`config.mk`:
```
export PLATFORM = asap7
export DESIGN_NAME = hazard_control_flat
export DESIGN_NICKNAME = d
export VERILOG_FILES = /design/src/rtl/hazard_control_pkg.sv /design/src/rtl/hazard_control_if.sv /design/src/rtl/hazard_control.sv /design/src/flat_wrapper.sv
export SDC_FILE = /design/constraint.sdc
export NUM_CORES = 1
export LEC_CHECK = 0
export ABC_AREA = 1
export BUFFER_PORTS_ARGS = -buffer_cell BUFx2_ASAP7_75t_R
export CAP_MARGIN = 20
export CORE_MARGIN = 1.5
export CORE_UTILIZATION = 55
export CORNER = WC
export DETAILED_ROUTE_END_ITERATION = 10
export GPL_ROUTABILITY_DRIVEN = 0
export PLACE_DENSITY = 0.94
export SYNTH_ARGS = -nofsm -noshare
export SYNTH_HDL_FRONTEND = slang
export SYNTH_SLANG_ARGS = --single-unit
```
`constraint.sdc`:
```
# times in ps, capacitances in fF
create_clock -name clk -period 510 [get_ports clk]
set_input_delay 25.5 -clock clk [delete_from_list [all_inputs] [get_ports clk]]
set_output_delay 25.5 -clock clk [all_outputs]
set_load 3 [all_outputs]
```
`src/rtl/hazard_control_pkg.sv`:
```
// hazard_control_pkg: shared pipeline stage-control types
package hazard_control_pkg;
  localparam int REG_IDX_W = 5;
  typedef logic [REG_IDX_W-1:0] reg_idx_t;
  typedef enum logic [1:0] {RUN = 2'd0, LU_STALL = 2'd1, FLUSH = 2'd2, MEM_WAIT = 2'd3} hc_state_e;
  typedef struct packed {
    logic fetch_enable;
    logic decode_enable;
    logic decode_stall_control;
    logic id_flush;
    logic ex_bubble;
    logic ex_hold;
  } stage_ctrl_t;
  localparam stage_ctrl_t CTRL_RUN   = 6'b110000;
  localparam stage_ctrl_t CTRL_LU    = 6'b001010;
  localparam stage_ctrl_t CTRL_FLUSH = 6'b100110;
  localparam stage_ctrl_t CTRL_MEM   = 6'b001001;
endpackage

```
`src/rtl/hazard_control_if.sv`:
```
// hazard_control_if: pipeline hazard status in, stage controls out
interface hazard_control_if;
  import hazard_control_pkg::*;
  logic id_valid, id_uses_rs1, id_uses_rs2;
  reg_idx_t id_rs1, id_rs2;
  logic ex_valid, ex_is_load;
  reg_idx_t ex_rd;
  logic ex_branch_taken;
  logic dmem_req, dmem_ready;
  logic fetch_enable, decode_enable, decode_stall_control;
  logic id_flush, ex_bubble, ex_hold;
  modport master (
    output id_valid, id_uses_rs1, id_uses_rs2, id_rs1, id_rs2,
           ex_valid, ex_is_load, ex_rd, ex_branch_taken, dmem_req, dmem_ready,
    input  fetch_enable, decode_enable, decode_stall_control, id_flush, ex_bubble, ex_hold
  );
  modport slave (
    input  id_valid, id_uses_rs1, id_uses_rs2, id_rs1, id_rs2,
           ex_valid, ex_is_load, ex_rd, ex_branch_taken, dmem_req, dmem_ready,
    output fetch_enable, decode_enable, decode_stall_control, id_flush, ex_bubble, ex_hold
  );
endinterface

```
`src/rtl/hazard_control.sv`:
```
// hazard_control: load-use / branch / memory-wait pipeline control FSM with stall counter
module hazard_control
  import hazard_control_pkg::*;
#(
  parameter int STALL_CNT_W = 16
) (
  input  logic                   clk,
  input  logic                   rst,
  hazard_control_if.slave        bus,
  input  logic                   stall_cnt_clr,
  output logic [1:0]             state,
  output logic [STALL_CNT_W-1:0] stall_count
);
  hc_state_e st, nxt;
  stage_ctrl_t ctrl;
  logic lu_hazard, mem_wait;
  assign lu_hazard = bus.id_valid & bus.ex_valid & bus.ex_is_load & (bus.ex_rd != '0) &
                     ((bus.id_uses_rs1 & (bus.id_rs1 == bus.ex_rd)) |
                      (bus.id_uses_rs2 & (bus.id_rs2 == bus.ex_rd)));
  assign mem_wait = bus.dmem_req & ~bus.dmem_ready;
  // Event priority: memory wait, then MEM_WAIT exit, FLUSH, branch, load-use
  always_comb begin
    ctrl = CTRL_RUN;
    nxt = RUN;
    if (mem_wait) begin
      ctrl = CTRL_MEM;
      nxt = MEM_WAIT;
    end else if (st == MEM_WAIT) begin
      ctrl = CTRL_RUN;
      nxt = RUN;
    end else if (st == FLUSH || bus.ex_branch_taken) begin
      ctrl = CTRL_FLUSH;
      nxt = (st == FLUSH) ? RUN : FLUSH;
    end else if (lu_hazard) begin
      ctrl = CTRL_LU;
      nxt = LU_STALL;
    end
  end
  assign bus.fetch_enable = ctrl.fetch_enable;
  assign bus.decode_enable = ctrl.decode_enable;
  assign bus.decode_stall_control = ctrl.decode_stall_control;
  assign bus.id_flush = ctrl.id_flush;
  assign bus.ex_bubble = ctrl.ex_bubble;
  assign bus.ex_hold = ctrl.ex_hold;
  assign state = st;
  // State register
  always_ff @(posedge clk or posedge rst)
    if (rst) st <= RUN;
    else st <= nxt;
  // Saturating stall counter; clear wins over increment
  always_ff @(posedge clk or posedge rst)
    if (rst) stall_count <= '0;
    else stall_count <= stall_cnt_clr ? '0 :
                        (ctrl.decode_stall_control && stall_count != '1) ? stall_count + 1'b1 : stall_count;
endmodule

```
`src/flat_wrapper.sv`:
```
// flat-port wrapper written by rule: the top's interface ports become plain ports
module hazard_control_flat import hazard_control_pkg::*;
#(
  parameter int STALL_CNT_W = 16
)
  (clk, rst, stall_cnt_clr, state, stall_count, bus_id_valid, bus_id_uses_rs1, bus_id_uses_rs2, bus_id_rs1, bus_id_rs2, bus_ex_valid, bus_ex_is_load, bus_ex_rd, bus_ex_branch_taken, bus_dmem_req, bus_dmem_ready, bus_fetch_enable, bus_decode_enable, bus_decode_stall_control, bus_id_flush, bus_ex_bubble, bus_ex_hold);
  hazard_control_if bus_i ();
  input  logic clk;
  input  logic rst;
  input  logic stall_cnt_clr;
  output logic [1:0] state;
  output logic [STALL_CNT_W-1:0] stall_count;
  input wire logic [$bits(bus_i.id_valid)-1:0] bus_id_valid;
  input wire logic [$bits(bus_i.id_uses_rs1)-1:0] bus_id_uses_rs1;
  input wire logic [$bits(bus_i.id_uses_rs2)-1:0] bus_id_uses_rs2;
  input wire logic [$bits(bus_i.id_rs1)-1:0] bus_id_rs1;
  input wire logic [$bits(bus_i.id_rs2)-1:0] bus_id_rs2;
  input wire logic [$bits(bus_i.ex_valid)-1:0] bus_ex_valid;
  input wire logic [$bits(bus_i.ex_is_load)-1:0] bus_ex_is_load;
  input wire logic [$bits(bus_i.ex_rd)-1:0] bus_ex_rd;
  input wire logic [$bits(bus_i.ex_branch_taken)-1:0] bus_ex_branch_taken;
  input wire logic [$bits(bus_i.dmem_req)-1:0] bus_dmem_req;
  input wire logic [$bits(bus_i.dmem_ready)-1:0] bus_dmem_ready;
  output wire logic [$bits(bus_i.fetch_enable)-1:0] bus_fetch_enable;
  output wire logic [$bits(bus_i.decode_enable)-1:0] bus_decode_enable;
  output wire logic [$bits(bus_i.decode_stall_control)-1:0] bus_decode_stall_control;
  output wire logic [$bits(bus_i.id_flush)-1:0] bus_id_flush;
  output wire logic [$bits(bus_i.ex_bubble)-1:0] bus_ex_bubble;
  output wire logic [$bits(bus_i.ex_hold)-1:0] bus_ex_hold;
  assign bus_i.id_valid = bus_id_valid;
  assign bus_i.id_uses_rs1 = bus_id_uses_rs1;
  assign bus_i.id_uses_rs2 = bus_id_uses_rs2;
  assign bus_i.id_rs1 = bus_id_rs1;
  assign bus_i.id_rs2 = bus_id_rs2;
  assign bus_i.ex_valid = bus_ex_valid;
  assign bus_i.ex_is_load = bus_ex_is_load;
  assign bus_i.ex_rd = bus_ex_rd;
  assign bus_i.ex_branch_taken = bus_ex_branch_taken;
  assign bus_i.dmem_req = bus_dmem_req;
  assign bus_i.dmem_ready = bus_dmem_ready;
  assign bus_fetch_enable = bus_i.fetch_enable;
  assign bus_decode_enable = bus_i.decode_enable;
  assign bus_decode_stall_control = bus_i.decode_stall_control;
  assign bus_id_flush = bus_i.id_flush;
  assign bus_ex_bubble = bus_i.ex_bubble;
  assign bus_ex_hold = bus_i.ex_hold;
  hazard_control #(.STALL_CNT_W(STALL_CNT_W)) u_core (.clk(clk), .rst(rst), .bus(bus_i), .stall_cnt_clr(stall_cnt_clr), .state(state), .stall_count(stall_count));
endmodule
```
==> metrics, run 1 <==
status finished, final reports clean; M3 routed WL 235 um; sw frac 0.398; Avg Cell Area, Syn 0.126 um2; M2 wire length 170 um; DP Wirelength 405 um; sequential element share of the synthesized area 0.265; Setup-failing EPs final 0; delay of the slowest critical-path stage 116 ps; post-place setup slack 43.9 ps; Worst Tran Pin Value 241 ps; post-synthesis cell count 205; largest family of logic cells by synthesized area simple AND/OR/NAND/NOR gates; Critical Path Most Common Cell NOR2x2; share of post-route cells with drive strength above 1 0.328; skew final 8.10 ps; DR vias/cell 5.84; vias in the first global route 1,794; clock power share 0.299; minimum clock period 471 ps; Max rail drop VDD 829 uV; Die ar. 96.9 um2; dpl cells 314; number of remaining DRC errors 0; Peak Freq 2.12 GHz; Setup TNS 0 ps; Max Cap Viol 0; core area 44.1 um2; RSZ-0062 raised after global routing no; first-pass iteration count of the detailed router 3; Detail Route Antenna Nets 0; combinational power share 0.383; CP max stage cell DFFASRHQNx1; setup ws final 39.2 ps; Total Wirelength 491 um; Syn Std Cell Area 25.7 um2; worst-path cell chain NOR2x2 > NAND3x2 > NOR2x1 > NAND3x1 > NOR2x2 > NAND3x2 > NAND2x2 > OAI21x1 > NOR2x2; Clock Latency Late Sink 69 ps; Finished Layout Cells 319; initial drt markers 67; total congestion overflow 0; final core utilization 0.711; async set-reset flop share out of synthesis 1.00; pin count of the biggest net entering global routing 19; width of the die 9.84 um; Initial Utilization 0.584; post-CTS sizing 0; PD cells 2160 nW/um2; Global Route Usage Sum 0.0649; Yosys warnings 1; Worst EP required 576 ps; Clock Tree Root BUFx2; Syn-to-layout area delta 21.7%; post-synthesis simple-gate area fraction 0.403; Int Pwr 0.0404 mW; Startpoint Class flip-flop; CP endpoint kind flip-flop; Slew HR 0.246; synthesized-area fraction occupied by adder cells 0; port bufs 49; Switching Power 0.0270 mW; cell leakage power 310 nW; Clock Path Buffers 2; first-pass GRT wire length 829 um; CP max FO 9; NumNets Final 298; Chip Height 9.84 um; hold violation count in the final report 0; part of the power in registers 0.318; Seq cells post-synth 18; commonest non-fill, non-tap cell in the layout BUFx2; WL M4 45 um; Hold Crit Class input port to flip-flop; WL per Instance 1.54 um; DP Area 30.9 um2; Final Max Slew Viols 0; critical path type flip-flop to flip-flop; CTS Buf Count 3; commonest non-fill, non-tap cells in the layout BUFx2, NAND2x1, INVx1; Final Cell Area 31.3 um2; H-tree levels 1; # IOs 50; CP arrival 537 ps; clock sinks 18; final period utilization 0.923; ys flop type DFFASRHQNx1; n_diodes 0; Synth cell types 30; compound-cell area share of the yosys netlist 0.163; xor and xnor area share after synthesis 0.0759; total number of vias 1,862; CTS tree built; Clk pin slew, worst setup/hold paths 52 ps; Row Count 24
critical path: cells and delay by family, from the launching register on:
kind,cells,cell delay (ps)
compound gates,1,39
flops,1,116
simple gates,8,312
timing repair:
item                      in CTS  in global routing
hold buffers                   1                  0
hold endpoints to repair       1                  0
setup buffers                  0                  0
per-stage QoR:
| stage | power [mW] | hold slack [ps] |
|---|---|---|
| after floorplan | 0.0421 | 35.6 |
| after global placement | 0.0478 | 64.8 |
| after detailed placement | 0.0481 | 65.7 |
| after CTS | 0.0681 | 1.85 |
| after global routing | 0.0703 | 3.12 |
| final | 0.0677 | 3.98 |
flip-flops by register name, summed over array words and instances, names as in the netlist:
register            count
u_core.stall_count     16
u_core.state            2
Yosys cell counts (2+ instances only):
cell type | count | area, um2
AND2x2 | 4 | 0.350
AND2x4 | 2 | 0.292
AND3x1 | 2 | 0.175
AO21x1 | 6 | 0.525
AOI21x1 | 13 | 1.52
AOI22x1 | 2 | 0.292
BUFx2 | 3 | 0.219
BUFx6f | 3 | 0.437
DFFASRHQNx1 | 18 | 6.82
INVx1 | 35 | 1.53
INVx2 | 3 | 0.175
NAND2x1 | 38 | 3.32
NAND3x1 | 7 | 1.12
NAND3x2 | 3 | 0.875
NOR2x1 | 23 | 2.01
NOR2x2 | 6 | 0.875
NOR3x1 | 5 | 0.802
OA21x2 | 3 | 0.306
OAI21x1 | 10 | 1.17
XNOR2x2 | 4 | 0.642
XOR2x2 | 6 | 0.962
cell type report:
cell class | instances | area (um2)
inverters | 38 | 1.71
clock buffers | 4 | 0.394
fillers | 237 | 12.7
repair buffers | 51 | 3.72
multi-input cells | 142 | 16.5
tie cells | 18 | 0.787
well taps | 48 | 1.40
flip-flops and latches | 18 | 6.82
power groups by stage:
stage,registers [mW],logic [mW],clock network [mW]
floorplan,0.0221,0.0201,0
global placement,0.0221,0.0257,0
detailed placement,0.0222,0.0259,0
CTS,0.0215,0.0261,0.0205
global route,0.0216,0.0274,0.0213
finish,0.0215,0.0260,0.0202
metal layers:
| layer | GRT usage | up-vias | share of wire |
|---|---|---|---|
| M1 | - | 738 | - |
| M2 | 0.137 | 962 | 0.35 |
| M3 | 0.129 | 120 | 0.48 |
| M4 | 0.0174 | 42 | 0.092 |
| M5 | 0.0329 | 0 | 0.079 |
| M6 | 0 | 0 | 0 |
| M7 | 0 | - | 0 |
kinds of logic (layout without fill, tap and decap cells):
family	Yosys count	count (layout)
simple gates	93	93
compound gates	37	37
xor+xnor	12	12
buf+inv	44	93
other cells	1	18
flops	18	18
final timing paths:
check | start | slack [ps] | end | cells past startpoint
worst max-delay path | u_core.stall_count[0]$_DFFE_PP0P_ | 39 | u_core.stall_count[14]$_DFFE_PP0P_ | 9
worst min-delay path | stall_cnt_clr | 4 | u_core.stall_count[4]$_DFFE_PP0P_ | 2
worst max register to register | u_core.stall_count[0]$_DFFE_PP0P_ | 39 | u_core.stall_count[14]$_DFFE_PP0P_ | 9
worst min register to register | u_core.stall_count[13]$_DFFE_PP0P_ | 83 | u_core.stall_count[13]$_DFFE_PP0P_ | 1
max in group asynchronous | rst | 445 | u_core.stall_count[6]$_DFFE_PP0P_ | 2
min in group asynchronous | rst | 9 | u_core.state[1]$_DFF_PP0_ | 2
No activity file was read; power rests on OpenSTA's default activity.
==> inputs of run 2 (changes only) <==
--- a/config.mk
+++ b/config.mk
@@ -12,8 +12,9 @@
 export CORE_UTILIZATION = 55
 export CORNER = WC
 export DETAILED_ROUTE_END_ITERATION = 10
-export GPL_ROUTABILITY_DRIVEN = 0
+export GPL_ROUTABILITY_DRIVEN = 1
 export PLACE_DENSITY = 0.94
+export REMOVE_ABC_BUFFERS = 1
 export SYNTH_ARGS = -nofsm -noshare
 export SYNTH_HDL_FRONTEND = slang
 export SYNTH_SLANG_ARGS = --single-unit
==> run 2 against run 1 <==
Compared with the run above: wire length is 1.2% higher; non-clock buffer count grew 1; sequential share of layout area down 0.051 points; fmax shrank 1.6%.
==> metrics, run 2 (synthesis results as in run 1) <==
first-pass GRT wire length 820 um (-1.1%); M2 wire length 167 um (-1.8%); RSZ-0062 raised after global routing no; Clk pin slew, worst setup/hold paths 50 ps (-2 ps); initial drt markers 23 (-66%); Initial Utilization 0.584 (unchanged); Syn-to-layout area delta 22.0%; Startpoint Class flip-flop; path depth of the worst reg2reg path 9 (unchanged); FF-to-FF Start u_core.stall_count[3]$_DFFE_PP0P_; NumNets Final 299 (+0.34%); n_diodes 0 (unchanged); final core utilization 0.713 (+0.00165); DP Wirelength 415 um (+2.3%); Setup TNS 0 ps (unchanged); Pwr Total 0.0678 mW (+0.14%); number of remaining DRC errors 0 (unchanged); worst hold path cell count 2 (unchanged); Setup-failing EPs final 0 (unchanged); DP Area 31.0 um2 (+0.24%); M3 routed WL 245 um (+4.3%); Buf/Inv on CP 0 (unchanged); RD Place Congestion 0.501; uppermost layer routed M5; Largest Register u_core.stall_count; fillcell total 230 (-3.0%); Max rail drop VDD 658 uV (-21%); CTS Buf Count 3 (unchanged); vias in the first global route 1,817 (+1.3%); Detail Route Antenna Nets 0 (unchanged); Peak Freq 2.09 GHz (-1.6%); Total Wirelength 497 um (+1.2%); Chip Height 9.84 um (unchanged); CP max stage cell DFFASRHQNx1; Hold Crit Class input port to flip-flop; family with the most delay on the worst path simple AND/OR/NAND/NOR gates; CTS tree built; Final Cell Area 31.4 um2 (+0.23%); worst-path cell chain NOR2x1 > NAND3x2 > NOR2x1 > NAND3x1 > NOR2x2 > NAND3x2 > NAND2x2 > NAND2x1 > AOI21x1; area of the multi-input gates 16.5 um2 (unchanged); post-place setup slack 42.4 ps (-1.49 ps); Slew HR 0.260 (+0.0135); # IOs 50 (unchanged); CP arrival 515 ps (-22 ps); core area 44.1 um2 (unchanged); final period utilization 0.939 (+0.0154); total congestion overflow 0 (unchanged); first-pass iteration count of the detailed router 4 (+1); share of post-route cells with drive strength above 1 0.331 (+0.00247); Worst Tran Pin Value 237 ps (-4.33 ps); minimum clock period 479 ps (+7.87 ps); reg2reg end u_core.stall_count[5]$_DFFE_PP0P_; DR vias/cell 5.80 (-0.58%); Clock Tree Root BUFx2; Die ar. 96.9 um2 (unchanged); WL M4 44 um (-2.2%); PD cells 2160 nW/um2 (about the same); commonest non-fill, non-tap cells in the layout BUFx2, NAND2x1, INVx1; Global Route Usage Sum 0.0647 (-0.000248); worst min-delay path endpoint u_core.stall_count[1]$_DFFE_PP0P_; hold violation count in the final report 0 (unchanged); delay of the slowest critical-path stage 119 ps (+3 ps); Row Count 24 (unchanged); commonest non-fill, non-tap cell in the layout BUFx2; clock sinks 18 (unchanged); Clock Path Buffers 2 (unchanged); Setup Fix Bufs, Post-CTS 0 (unchanged); max FFs per register 16 (unchanged); setup ws final 31.3 ps (-7.87 ps); skew final 7.00 ps (-1.09 ps); total number of vias 1,857 (-0.27%); port bufs 49 (unchanged); WL per Instance 1.55 um (+0.91%); Worst EP required 546 ps (-30 ps); CP max FO 9 (unchanged); width of the die 9.84 um (unchanged); Clock Latency Late Sink 70 ps (about the same); R2R Setup Slk 31 ps (-8 ps); critical path type flip-flop to flip-flop; cell leakage power 312 nW (+0.72%); status finished, final reports clean; Max Cap Viol 0 (unchanged); pin count of the biggest net entering global routing 19 (unchanged); CP endpoint kind flip-flop; register area 6.82 um2 (unchanged); Final Max Slew Viols 0 (unchanged); worst hold start stall_cnt_clr; H-tree levels 1 (unchanged)
==> run 2: cell types whose count changed in the layout (fill, tap and decap cells not counted) <==
cell and delta:
BUFx2 +1
==> run 2: cell type report <==
class | instances | area share
tie | 18 | 0.0251
inverter | 38 | 0.0543
clock buffer | 4 | 0.0125
multi-input combinational | 142 | 0.526
sequential | 18 | 0.217
tap | 48 | 0.0445
timing repair buffer | 52 | 0.121
==> run 2: how the worst max path moves through the flow <==
stage	from	end	slack, ps	cells past startpoint
after floorplan	u_core.stall_count[1]$_DFFE_PP0P_	u_core.stall_count[14]$_DFFE_PP0P_	54	8
after global placement	u_core.stall_count[1]$_DFFE_PP0P_	u_core.stall_count[14]$_DFFE_PP0P_	53	8
after detailed placement	u_core.stall_count[3]$_DFFE_PP0P_	u_core.stall_count[5]$_DFFE_PP0P_	42	9
after CTS	u_core.stall_count[3]$_DFFE_PP0P_	u_core.stall_count[5]$_DFFE_PP0P_	34	9
after global routing	u_core.stall_count[1]$_DFFE_PP0P_	u_core.stall_count[5]$_DFFE_PP0P_	14	9
final	u_core.stall_count[3]$_DFFE_PP0P_	u_core.stall_count[5]$_DFFE_PP0P_	31	9
==> run 2: layer usage <==
layer / vias up / GRT usage
M7: - / 0
M1: 740 / -
M2: 964 / 0.125
M3: 113 / 0.134
M4: 40 / 0.0215
M5: 0 / 0.0342
M6: 0 / 0
==> run 2: worst reg2reg max path, stage by stage (launching register included) <==
cell and delay, ps:
DFFASRHQNx1 119, NOR2x1 44, NAND3x2 33, NOR2x1 31, NAND3x1 35, NOR2x2 45
NAND3x2 28, NAND2x2 58, NAND2x1 31, AOI21x1 23
==> run 2: metrics by stage <==
step | hold slack [ps] | std cells
after floorplan | 14.4 | 216
after global placement | 65.0 | 315
after detailed placement | 65.5 | 315
after CTS | 0.853 | 320
after global routing | 2.33 | 320
final | 1.28 | 320
==> run 2: report_power, final <==
group	internal (mW)	switching [mW]	total, mW	leakage, nW
Combinational	0.0101	0.0156	0.0259	271
Clock	0.00988	0.0104	0.0203	6.13
Sequential	0.0205	0.000997	0.0215	34.4
Total	0.0404	0.0270	0.0678	312
==> run 2: timing repair <==
action | 4_1_cts | 5_1_grt
gates resized for setup | 0 | 0
hold endpoints to repair | 1 | 0
hold buffers | 1 | 0
==> inputs of run 3 (changes only) <==
==> constraint.sdc (replaced) <==
# times in ps, capacitances in fF
create_clock -name clk -period 545 [get_ports clk]
set_input_delay 27.25 -clock clk [delete_from_list [all_inputs] [get_ports clk]]
set_output_delay 27.25 -clock clk [all_outputs]
set_load 3 [all_outputs]
==> run 3 against run 2 <==
Compared with the run above: count of clock-buffer cells in the layout stayed put; worst setup slack better by 27 ps; critical path depth is 1 lower; fmax fell by 1.6%; global-route usage down 0.072 points; final area decreased by 0.46%; sequential power decreased by 7%; clock skew decreased by 0.63 ps; wire length is 0.60% lower; hold slack better by 1.3 ps; via count is 1.3% higher; largest cell class unchanged; highest routed layer unchanged.
==> metrics, run 3 (synthesis results as in run 1) <==
Initial Utilization 0.584 (unchanged); CP arrival 535 ps (+20 ps); Global Route Usage Sum 0.0640 (-0.000718); Final Max Slew Viols 0 (unchanged); R2R Setup Slk 58 ps (+27 ps); CP endpoint u_core.stall_count[14]$_DFFE_PP0P_; cell leakage power 308 nW (-1.2%); initial drt markers 15 (-35%); DP Wirelength 416 um (+0.27%); Setup TNS 0 ps (unchanged); DR vias/cell 5.92 (+1.9%); # IOs 50 (unchanged); delay of the slowest critical-path stage 118 ps (about the same); NumNets Final 297 (-0.67%); port bufs 49 (unchanged); CP endpoint kind flip-flop; dpl cells 313 (-0.63%); Switching Power 0.0253 mW (-6.4%); Worst Tran Pin Value 241 ps (+3.68 ps); CP max FO 7 (-2); Die ar. 96.9 um2 (unchanged); reg2reg end u_core.stall_count[14]$_DFFE_PP0P_; share of post-route cells with drive strength above 1 0.326 (-0.00496); minimum clock period 487 ps (+7.95 ps); first-pass GRT wire length 805 um (-1.8%); skew final 6.38 ps (-0.629 ps); Int Pwr 0.0378 mW (-6.4%); Clock Latency Late Sink 68 ps (about the same); PD cells 2030 nW/um2 (-6.0%); Startpoint Class flip-flop; pin count of the biggest net entering global routing 19 (unchanged); number of remaining DRC errors 0 (unchanged); Finished Layout Cells 318 (-0.63%); RSZ-0062 raised after global routing no; Max Cap Viol 0 (unchanged); Detail Route Antenna Nets 0 (unchanged); RD Place Congestion 0.498 (-0.46%); core area 44.1 um2 (unchanged); fillcell total 223 (-3.0%); first-pass iteration count of the detailed router 3 (-1); vias in the first global route 1,820 (+0.17%); Total Wirelength 494 um (-0.60%); Chip Height 9.84 um (unchanged); Peak Freq 2.05 GHz (-1.6%); Row Count 24 (unchanged); hold violation count in the final report 0 (unchanged); Setup-failing EPs final 0 (unchanged); commonest non-fill, non-tap cells in the layout BUFx2, NAND2x1, INVx1; total congestion overflow 0 (unchanged); Critical path origin u_core.stall_count[1]$_DFFE_PP0P_; critical path type flip-flop to flip-flop; max FFs per register 16 (unchanged); commonest non-fill, non-tap cell in the layout BUFx2; worst-path cell chain NOR2x2 > NAND3x2 > NOR3x2 > NAND3x2 > NOR3x1 > OAI21x1 > NOR2x1 > NOR2x2; Largest Register u_core.stall_count; Clk pin slew, worst setup/hold paths 50 ps (about the same); Final Cell Area 31.3 um2 (-0.46%); FF-to-FF Start u_core.stall_count[1]$_DFFE_PP0P_; sw frac 0.399 (about the same); final period utilization 0.893 (-0.0457); width of the die 9.84 um (unchanged); part of the power in registers 0.317 (about the same); Worst EP required 593 ps (+47 ps); Max rail drop VDD 578 uV (-12%); status finished, final reports clean; clock power share 0.299 (about the same); DP Area 30.8 um2 (-0.47%); path depth of the worst reg2reg path 8 (-1); CTS Buf Count 3 (unchanged); Clock Path Buffers 2 (unchanged); CTS tree built; post-CTS sizing 0 (unchanged); total number of vias 1,881 (+1.3%); n_diodes 0 (unchanged); clock sinks 18 (unchanged); Clock Tree Root BUFx2; WL per Instance 1.55 um (about the same); Hold Crit Class input port to flip-flop; H-tree levels 1 (unchanged); Syn-to-layout area delta 21.5%; combinational power share 0.384 (about the same); CP max stage cell DFFASRHQNx1; Slew HR 0.248 (-0.0115)
run 3: changes by cell type in the layout (fill, tap and decap cells not counted):
cell   change
BUFx2      -2
run 3: worst max-delay path: cells and delay by family, from the launching register on:
family	cells	cell delay, ps
AOI/OAI and AO/OA	1	69
and+or+nand+nor	7	276
DFF	1	118
run 3: worst min-delay path by stage:
stage                        startpoint  cells after the start                            endpoint  slack (ps)
detailed placement  bus_ex_branch_taken                      2           u_core.state[1]$_DFF_PP0_          71
global placement    bus_ex_branch_taken                      2           u_core.state[1]$_DFF_PP0_          66
CTS                       stall_cnt_clr                      2   u_core.stall_count[1]$_DFFE_PP0P_           2
global route              stall_cnt_clr                      2   u_core.stall_count[1]$_DFFE_PP0P_         0.4
floorplan                 stall_cnt_clr                      1  u_core.stall_count[10]$_DFFE_PP0P_          16
finish                    stall_cnt_clr                      2   u_core.stall_count[1]$_DFFE_PP0P_           3
run 3: final cells by class:
type	instances	area, um2	area share
clock buffer	4	0.394	0.0126
inverter	38	1.71	0.0545
multi-input combinational	142	16.5	0.528
sequential	18	6.82	0.218
tap	48	1.40	0.0448
tie	18	0.787	0.0252
timing repair buffer	50	3.65	0.117
run 3: what timing repair did:
action / 4_1_cts / 5_1_grt
setup buffers: 0 / 0
hold buffers: 1 / 0
hold endpoints to repair: 1 / 0
run 3: metrics by stage:
step	setup slack (ps)	power [mW]	hold slack, ps	util
3_3_place_gp	72.6	0.0447	66.3	0.699
5_1_grt	34.0	0.0663	0.356	0.709
2_1_floorplan	89.4	0.0375	16.2	-
4_1_cts	57.6	0.0638	2.20	0.709
3_5_place_dp	63.6	0.0450	71.0	0.699
6_report	58.4	0.0635	2.57	0.709
run 3: layer usage:
layer | GRT usage | wire length (um)
M2 | 0.121 | 150
M3 | 0.142 | 265
M4 | 0.0165 | 44
M5 | 0.0287 | 33
M6 | 0 | 0
M7 | 0 | 0
run 3: power by group through the flow:
stage	clock network [mW]	logic (mW)	registers (mW)
after detailed placement	0	0.0243	0.0207
final	0.0190	0.0244	0.0201
after CTS	0.0193	0.0244	0.0201
after floorplan	0	0.0168	0.0206
after global placement	0	0.0240	0.0207
after global routing	0.0205	0.0256	0.0202
